==> src/rtl/prio_irq_pkg.sv <==
// ---------------------------------------------------------------------------
// prio_irq_pkg
// Shared types for the registered priority interrupt encoder.
//   state_t : arbitration FSM state (IDLE = no grant held, ACTIVE = grant held)
// ---------------------------------------------------------------------------
package prio_irq_pkg;

   typedef enum logic {
      IDLE   = 1'b0,
      ACTIVE = 1'b1
   } state_t;

endpackage : prio_irq_pkg

==> src/rtl/priority_encoder_param.sv <==
// ---------------------------------------------------------------------------
// priority_encoder_param
// Combinational highest-index-wins priority encoder (generalised 8-to-3).
// Ports:
//   vec : input  [N-1:0]     candidate lines, bit N-1 has highest priority
//   idx : output [IDX_W-1:0] index of highest set bit (0 when none set)
//   any : output             1 when at least one bit of vec is set
// ---------------------------------------------------------------------------
module priority_encoder_param #(
   parameter int N     = 8,
   parameter int IDX_W = $clog2(N)
) (
   input  logic [N-1:0]     vec,
   output logic [IDX_W-1:0] idx,
   output logic             any
);

   // Ascending scan: the last set bit seen is the highest index, so it wins.
   always_comb begin
      // NOTE: defaults first so every path assigns idx/any and no latch is inferred.
      idx = '0;
      any = 1'b0;
      for (int i = 0; i < N; i++) begin
         if (vec[i]) begin
            idx = IDX_W'(i);
            any = 1'b1;
         end
      end
   end

endmodule : priority_encoder_param

==> src/rtl/prio_irq_encoder.sv <==
// ---------------------------------------------------------------------------
// prio_irq_encoder
// Captures N request lines into a sticky pending register, masks them, and
// presents the highest-index eligible line as a held interrupt until acked.
// Ports:
//   clk     : input           clock, all state on rising edge
//   rst_n   : input           asynchronous active-low reset
//   req     : input  [N-1:0]  request lines (edge or level per EDGE_MODE)
//   mask    : input  [N-1:0]  1 = line excluded from arbitration (still latched)
//   ack     : input           consumer acknowledge, honoured only while irq=1
//   irq     : output          interrupt valid (registered)
//   irq_id  : output [IDX_W-1:0] granted line index (registered, held)
//   pending : output [N-1:0]  current pending register
// ---------------------------------------------------------------------------
module prio_irq_encoder
   import prio_irq_pkg::*;
#(
   parameter int  N         = 8,
   parameter bit  EDGE_MODE = 1'b1,
   localparam int IDX_W     = $clog2(N)
) (
   input  logic             clk,
   input  logic             rst_n,
   input  logic [N-1:0]     req,
   input  logic [N-1:0]     mask,
   input  logic             ack,
   output logic             irq,
   output logic [IDX_W-1:0] irq_id,
   output logic [N-1:0]     pending
);

   state_t           state;
   logic [N-1:0]     set;
   logic [N-1:0]     clr;
   logic [N-1:0]     pending_next;
   logic [N-1:0]     eligible;
   logic [IDX_W-1:0] enc_idx;
   logic             enc_any;

   generate
      if (EDGE_MODE) begin : g_edge
         logic [N-1:0] req_q;

         // req_q clears on reset, so a line already high at release counts as an edge.
         always_ff @(posedge clk or negedge rst_n) begin
            if (!rst_n) begin
               req_q <= '0;
            end else begin
               // NOTE: non-blocking for all sequential state so every flop samples pre-edge values.
               req_q <= req;
            end
         end

         assign set = req & ~req_q;
      end else begin : g_level
         assign set = req;
      end
   endgenerate

   // Only an ack against a held grant clears anything; the grant index is stable while ACTIVE.
   assign clr          = (state == ACTIVE && ack) ? (N'(1) << irq_id) : '0;
   // set is OR'ed in last so a fresh request on the acked line is never lost.
   assign pending_next = (pending & ~clr) | set;
   assign eligible     = pending & ~mask;

   priority_encoder_param #(
      .N     (N),
      .IDX_W (IDX_W)
   ) u_enc (
      .vec (eligible),
      .idx (enc_idx),
      .any (enc_any)
   );

   always_ff @(posedge clk or negedge rst_n) begin
      if (!rst_n) begin
         state   <= IDLE;
         irq     <= 1'b0;
         irq_id  <= '0;
         pending <= '0;
      end else begin
         pending <= pending_next;
         case (state)
            IDLE: begin
               if (enc_any) begin
                  state  <= ACTIVE;
                  irq    <= 1'b1;
                  irq_id <= enc_idx;
               end
            end
            ACTIVE: begin
               // Grant is held regardless of mask/req changes; irq_id keeps its value after ack.
               if (ack) begin
                  state <= IDLE;
                  irq   <= 1'b0;
               end
            end
            default: begin
               state <= IDLE;
               irq   <= 1'b0;
            end
         endcase
      end
   end

endmodule : prio_irq_encoder

==> config.mk <==
export PLATFORM = asap7
export DESIGN_NAME = prio_irq_encoder
export DESIGN_NICKNAME = d
export VERILOG_FILES = /design/src/rtl/prio_irq_pkg.sv /design/src/rtl/priority_encoder_param.sv /design/src/rtl/prio_irq_encoder.sv
export SDC_FILE = /design/constraint.sdc
export NUM_CORES = 1
export LEC_CHECK = 0
export ABC_AREA = 0
export BUFFER_PORTS_ARGS = -buffer_cell BUFx2_ASAP7_75t_R
export CAP_MARGIN = 20
export CORE_UTILIZATION = 30
export CORNER = BC
export DETAILED_ROUTE_END_ITERATION = 16
export PLACE_DENSITY = 0.58
export SETUP_SLACK_MARGIN = 50.0
export SLEW_MARGIN = 20
export SYNTH_ARGS = -nofsm -noshare
export SYNTH_HDL_FRONTEND = slang
export SYNTH_SLANG_ARGS = --single-unit
==> constraint.sdc <==
# times in ps, capacitances in fF
create_clock -name clk -period 151 [get_ports clk]
set_clock_uncertainty 15 [all_clocks]
set_input_delay 30.2 -clock clk [delete_from_list [all_inputs] [get_ports clk]]
set_output_delay 30.2 -clock clk [all_outputs]
set_load 10 [all_outputs]
==> run summary, run 1 <==
=================================================================================
Result of the run                                                    finished with violations
Violations in the final reports                                      negative setup slack
Count of buffers inserted at the top-level ports                               30
Portion of synthesized cell area occupied by the leading cell type         0.5833
Leading cell types by total area after synthesis                     DFFASRHQNx1_ASAP7_75t_R 58%, AO22x1_ASAP7_75t_R 6.7%, OAI22x1_ASAP7_75t_R 4.3%
Number of nets in the layout                                                  210
TritonCTS clock tree                                                        built
Time the worst path needs with I/O delays and setup                      175.5 ps
Combined area of the multi-input logic cells                            4.739 µm²
Total of warnings raised by yosys                                               1
Share of the clock period used by the worst path after layout               1.162
Share of the yosys chip area belonging to registers                        0.5833
Achievable frequency                                                     5698 MHz
Share of the core filled with cells in the final layout                    0.5608
Global-route wire length before repair                                     540 µm
Nature of the critical path startpoint                                  flip-flop
Post-route ant nets                                                             0
Setup repair after global routing missed its margin                           yes
Clock-pin slew on the worst setup and hold paths                            26 ps
Vias post-DR                                                                 1200
Async set-reset flop share out of synthesis                                 1.000
Signal arrival time at the worst endpoint                                  130 ps
Final number of max-transition violations                                       0
Sum of overflow across all layers after global routing                          0
Number of buffers created by CTS                                                3
Total detailed-routing wirelength                                          326 µm
TritonCTS sink count                                                           21
Area overhead of the layout relative to synthesis                          78.31%
Root buffer cell                                                     BUFx2_ASAP7_75t_R
Worst-path maximum fanout                                                       2
ANT cells                                                                       0
Worst slew pin tran                                                      53.34 ps
Data required time at the worst endpoint                                   106 ps
Violation count after the first detailed-routing iteration                     18
Dominant register cell in the synthesized netlist                    DFFASRHQNx1_ASAP7_75t_R
Fill count                                                                    245
Most numerous cell in the Yosys netlist                              DFFASRHQNx1_ASAP7_75t_R
Max-cap viol count                                                              0
Post-Synthesis Cell Area                                                13.65 µm²
Post-synth top cells                                                 21 x DFFASRHQNx1_ASAP7_75t_R, 12 x INVx1_ASAP7_75t_R, 7 x AO22x1_ASAP7_75t_R
Starting density of the core                                               0.3145
Crit path setup slack, layout                                           -24.50 ps
Num rows                                                                       24
Library cells used by synthesis                                                23
Num ports                                                                      31
Number of detailed-route iterations in the first pass                           4
Core Footprint                                                          43.39 µm²
Estimated wirelength of the detail-placed design                         240.2 µm
Setup TNS after final layout                                            -250.8 ps
Area used by sequential logic in the layout                             7.961 µm²
Final-report hold violation count                                               0
Area of the die                                                         76.46 µm²
Via density                                                                 5.042
Die outline width                                                        8.744 µm
Startpoint-to-endpoint class of the critical path                      reg -> out
GPL Wtd Cong                                                               0.4951
Worst hold slack after final layout                                      1.182 ps
Worst relative slew slack                                                  0.8333
Largest net degree at the start of global routing                              17
Layout cell share with drive strength beyond 1                             0.6105
Post-detailed-route DRC marker count                                            0
Setup-violating endpoint count in the final report                             19
Placement Setup Slack                                                   -9.490 ps
Tot GR Track Use                                                          0.05560
Via count of the first global-routing pass                                   1244
Synth Instances                                                                81
Maximum root-to-sink buffer count                                               2
Hold crit path type                                                     in -> reg
Mean cell area of the mapped netlist                                   0.1685 µm²
Endpoint type of the worst setup path                                  output pin
Worst-Skew Late Latency                                                     35 ps
Peak supply drop                                                         7.228 mV
Number of H-tree levels                                                         1
P_leak                                                                   15.51 nW
Die Height                                                               8.744 µm
Post-synthesis register bit count                                              21
Average wire per cell in the routed design                               1.370 µm
Pwr/cell area                                                        44950 nW/µm²
Library cell occupying the most area in the post-synthesis netlist   DFFASRHQNx1_ASAP7_75t_R
=================================================================================
==> power by group <==
| group | switching [mW] | total [mW] | internal [mW] |
|---|---|---|---|
| sequential | 0.0399 | 0.304 | 0.264 |
| combinational | 0.347 | 0.690 | 0.343 |
| clock | 0.0648 | 0.100 | 0.0356 |
==> cell usage in the layout (no fill, tap or decap), types with 2 or more instances in the layout <==
master and count:
DFFASRHQNx1_ASAP7_75t_R 21, TIEHIx1_ASAP7_75t_R 21, OA21x2_ASAP7_75t_R 5, OAI22x1_ASAP7_75t_R 4, AO21x1_ASAP7_75t_R 5, INVx2_ASAP7_75t_R 5, AO22x1_ASAP7_75t_R 7, INVx1_ASAP7_75t_R 4
NAND2x2_ASAP7_75t_R 2, OR3x1_ASAP7_75t_R 4, OR2x2_ASAP7_75t_R 2, BUFx3_ASAP7_75t_R 29, BUFx6f_ASAP7_75t_R 15, INVx3_ASAP7_75t_R 8, OR5x1_ASAP7_75t_R 3, BUFx2_ASAP7_75t_R 45
==> path summary, 6_finish.rpt <==
| path | from | endpoint | slack [ps] | cells after the start |
|---|---|---|---|---|
| max in group asynchronous | rst_n | state | 67 | 5 |
| min reg2reg | g_edge.req_q[4] | pending[4] | 25 | 1 |
| max | pending[1] | pending[1] | -25 | 4 |
| min in group asynchronous | rst_n | irq_id[1] | 6 | 4 |
| max reg2reg | pending[6] | irq_id[2] | -20 | 6 |
| min | req[5] | g_edge.req_q[5] | 1 | 3 |
==> timing repair <==
| action | 4_1_cts | 5_1_grt |
|---|---|---|
| gates resized for setup | 44 | 2 |
| setup endpoints to repair | 25 | 25 |
| setup buffers | 16 | 3 |
| hold endpoints to repair | 39 | 2 |
| pin swaps | 8 | 7 |
| hold buffers | 21 | 2 |
==> final cells by class <==
class                           instances  share of cell area
Tie cell                               21             0.03775
Sequential cell                        21              0.3271
Multi-Input combinational cell         41              0.1947
Tap cell                               48             0.05752
Inverter                               17             0.04314
Timing Repair Buffer                   86              0.3277
Clock buffer                            4             0.01198
==> registers in the layout (all words and copies together), names as in the netlist <==
| signal | cells |
|---|---|
| g_edge.req_q | 8 |
| irq | 1 |
| irq_id | 3 |
| pending | 8 |
| state | 1 |
==> metrics by stage <==
step	total power, mW	area (µm²)	instances
after floorplan	0.6645	14.71	101
after global placement	0.7848	19.38	192
after detailed placement	0.7871	19.38	192
after CTS	1.069	23.84	233
after global routing	1.122	24.33	238
final	1.094	24.33	238
==> cell families after synthesis <==
logic type | Yosys count | synth area share
compound gates | 26 | 0.2308
flops | 21 | 0.5833
buf+inv | 18 | 0.07051
simple gates | 15 | 0.1122
other cells | 1 | 0.003205
==> worst max-delay path, stage by stage (launching register included) <==
cell,delay [ps]
DFFASRHQNx1_ASAP7_75t_R,46
BUFx3_ASAP7_75t_R,17
INVx3_ASAP7_75t_R,5
BUFx6f_ASAP7_75t_R,12
BUFx12f_ASAP7_75t_R,13
==> per-layer routing <==
layer / GRT usage / wire, µm
M2: 0.1177 / 129
M4: 0.01823 / 18
M3: 0.1086 / 158
M5: 0.02806 / 21
M6: 0 / 0
M7: 0 / 0
Note: power is estimated with default switching activity, not from simulation.
==> run 2, diff against run 1 <==
--- a/config.mk
+++ b/config.mk
@@ -8,10 +8,13 @@
 export ABC_AREA = 0
 export BUFFER_PORTS_ARGS = -buffer_cell BUFx2_ASAP7_75t_R
 export CAP_MARGIN = 20
+export CELL_PAD_IN_SITES_DETAIL_PLACEMENT = 1
+export CELL_PAD_IN_SITES_GLOBAL_PLACEMENT = 2
 export CORE_UTILIZATION = 30
 export CORNER = BC
 export DETAILED_ROUTE_END_ITERATION = 16
-export PLACE_DENSITY = 0.58
+export GPL_ROUTABILITY_DRIVEN = 0
+export PLACE_DENSITY_LB_ADDON = 0.1
 export SETUP_SLACK_MARGIN = 50.0
 export SLEW_MARGIN = 20
 export SYNTH_ARGS = -nofsm -noshare
==> run 2 against run 1 <==
The flow still finishes with violations (negative setup slack); count of clock-buffer cells in the layout stayed put; core utilization is 1.5 points lower; fmax hardly changed; total power is 2.8% lower; die area stayed put; first-iteration DRC count is 120% higher; register-to-register slack hardly changed; non-clock buffer count is 8 lower; largest power group unchanged.
==> run summary, run 2 (synthesis results as in run 1) <==
============================================================================
Worst-path maximum fanout                                                  2
TritonCTS clock tree                                                   built
Vias post-DR                                                            1170
Post-detailed-route DRC marker count                                       0
Setup TNS after final layout                                       -252.8 ps
Post-route ant nets                                                        0
Number of cells after detailed placement                                 190
Endpoint type of the worst setup path                             output pin
Final cell count without fillers                                         230
Worst relative slew slack                                             0.8694
Area overhead of the layout relative to synthesis                     73.40%
Achievable frequency                                                5700 MHz
Number of nets in the layout                                             202
Post-Place Cell Area                                               19.20 µm²
Worst hold slack after final layout                                 1.003 ps
Nature of the critical path startpoint                             flip-flop
Tot GR Track Use                                                     0.05908
Final number of max-transition violations                                  0
Pwr/cell area                                                   44930 nW/µm²
Worst-Skew Late Latency                                                34 ps
ANT cells                                                                  0
Startpoint-to-endpoint class of the critical path                 reg -> out
Setup repair after global routing missed its margin                      yes
Starting density of the core                                          0.3145
Count of buffers inserted at the top-level ports                          30
Data required time at the worst endpoint                              106 ps
Via count of the first global-routing pass                              1221
P_leak                                                              14.93 nW
Most used routing layer                                                   M2
Global Route M3 Usage                                                 0.1128
Share of the core filled with cells in the final layout               0.5454
Share of the clock period used by the worst path after layout          1.162
Peak supply drop                                                    6.682 mV
Die Height                                                          8.744 µm
Time the worst path needs with I/O delays and setup                 175.4 ps
Core Footprint                                                     43.39 µm²
Setup-violating endpoint count in the final report                        19
Clock-pin slew on the worst setup and hold paths                       26 ps
Die outline width                                                   8.744 µm
Area used by sequential logic in the layout                        7.961 µm²
Fill count                                                               319
M2 Wirelength                                                         137 µm
Total length of routed M3 wires                                       162 µm
Largest net degree at the start of global routing                         13
Total detailed-routing wirelength                                     347 µm
Final-report hold violation count                                          0
Hold crit path type                                              in -> async
M2 Track Usage GR                                                     0.1272
Most common cell after layout, fill and taps aside              BUFx2_ASAP7_75t_R
Sum of overflow across all layers after global routing                     0
Worst slew pin tran                                                 41.78 ps
Area of the die                                                    76.46 µm²
Regs by FF count                                                g_edge.req_q x8, pending x8, irq_id x3
Max-cap viol count                                                         0
Number of buffers created by CTS                                           3
Layout cell share with drive strength beyond 1                        0.5934
Fin area                                                           23.66 µm²
Crit path setup slack, layout                                      -24.43 ps
Global-route wire length before repair                                568 µm
Num rows                                                                  24
Most frequent cells in the layout                               42 x BUFx2_ASAP7_75t_R, 24 x BUFx3_ASAP7_75t_R, 21 x DFFASRHQNx1_ASAP7_75t_R, 21 x TIEHIx1_ASAP7_75t_R, 15 x BUFx6f_ASAP7_75t_R
TritonCTS sink count                                                      21
Number of H-tree levels                                                    1
Number of detailed-route iterations in the first pass                      3
Via density                                                            5.087
Num ports                                                                 31
Combined area of the multi-input logic cells                       4.739 µm²
Average wire per cell in the routed design                          1.509 µm
Root buffer cell                                                BUFx2_ASAP7_75t_R
M4 capacity usage during global routing                              0.01877
Violation count after the first detailed-routing iteration                39
Violations in the final reports                                 negative setup slack
Result of the run                                               finished with violations
Estimated wirelength of the detail-placed design                    249.9 µm
Signal arrival time at the worst endpoint                             130 ps
Maximum root-to-sink buffer count                                          2
Routed wl M4                                                           20 µm
============================================================================
[run 2: changes by cell type in the layout (fill, tap and decap cells not counted), sizes merged]
cell / change
BUF: -8
[run 2: metal layers]
layer | share of wire | vias up
M7 | 0 | -
M6 | 0 | 0
M5 | 0.072 | 0
M4 | 0.058 | 23
M3 | 0.47 | 47
M2 | 0.39 | 635
M1 | - | 465
[run 2: worst max-delay path: stages (launching register included)]
cell and delay, ps:
DFFASRHQNx1_ASAP7_75t_R 46, BUFx3_ASAP7_75t_R 17, INVx3_ASAP7_75t_R 5, BUFx6f_ASAP7_75t_R 12, BUFx12f_ASAP7_75t_R 13
[run 2: repair_timing]
item	in CTS	in global routing
resized for setup	42	3
setup endpoints to repair	25	25
hold buffers	20	0
endpoints found under the hold margin	39	0
pin swaps	9	9
setup buffers	13	3
[run 2: path summary, 6_finish.rpt]
check	start	endpoint	slack, ps	depth (start not counted)
max in group asynchronous	rst_n	pending[5]	76	4
setup / recovery	pending[1]	pending[1]	-24	4
hold / removal	rst_n	pending[3]	1	3
min in group clk	req[0]	g_edge.req_q[0]	2	3
hold reg to reg	g_edge.req_q[4]	pending[4]	25	1
setup reg to reg	pending[2]	irq_id[1]	-21	6
[run 2: layout make-up]
| class | instances | area share |
|---|---|---|
| clock buffers | 4 | 0.01232 |
| well taps | 48 | 0.05915 |
| inverters | 17 | 0.04375 |
| multi-input cells | 41 | 0.2002 |
| tie cells | 21 | 0.03882 |
| flip-flops and latches | 21 | 0.3364 |
| repair buffers | 78 | 0.3093 |
[run 2: report_power, final]
part           switching [mW]  internal (mW)  leakage (nW)  total [mW]
clock                  0.0641         0.0356         0.174      0.0996
sequential             0.0458          0.264          2.60       0.310
combinational           0.336          0.318          12.2       0.654
[run 2: per-stage QoR]
stage | setup WS (ps) | total power [mW]
after global routing | -30.04 | 1.098
after floorplan | -10.64 | 0.6645
after detailed placement | -12.22 | 0.7794
after global placement | -9.858 | 0.7760
final | -24.43 | 1.063
after CTS | -24.34 | 1.042
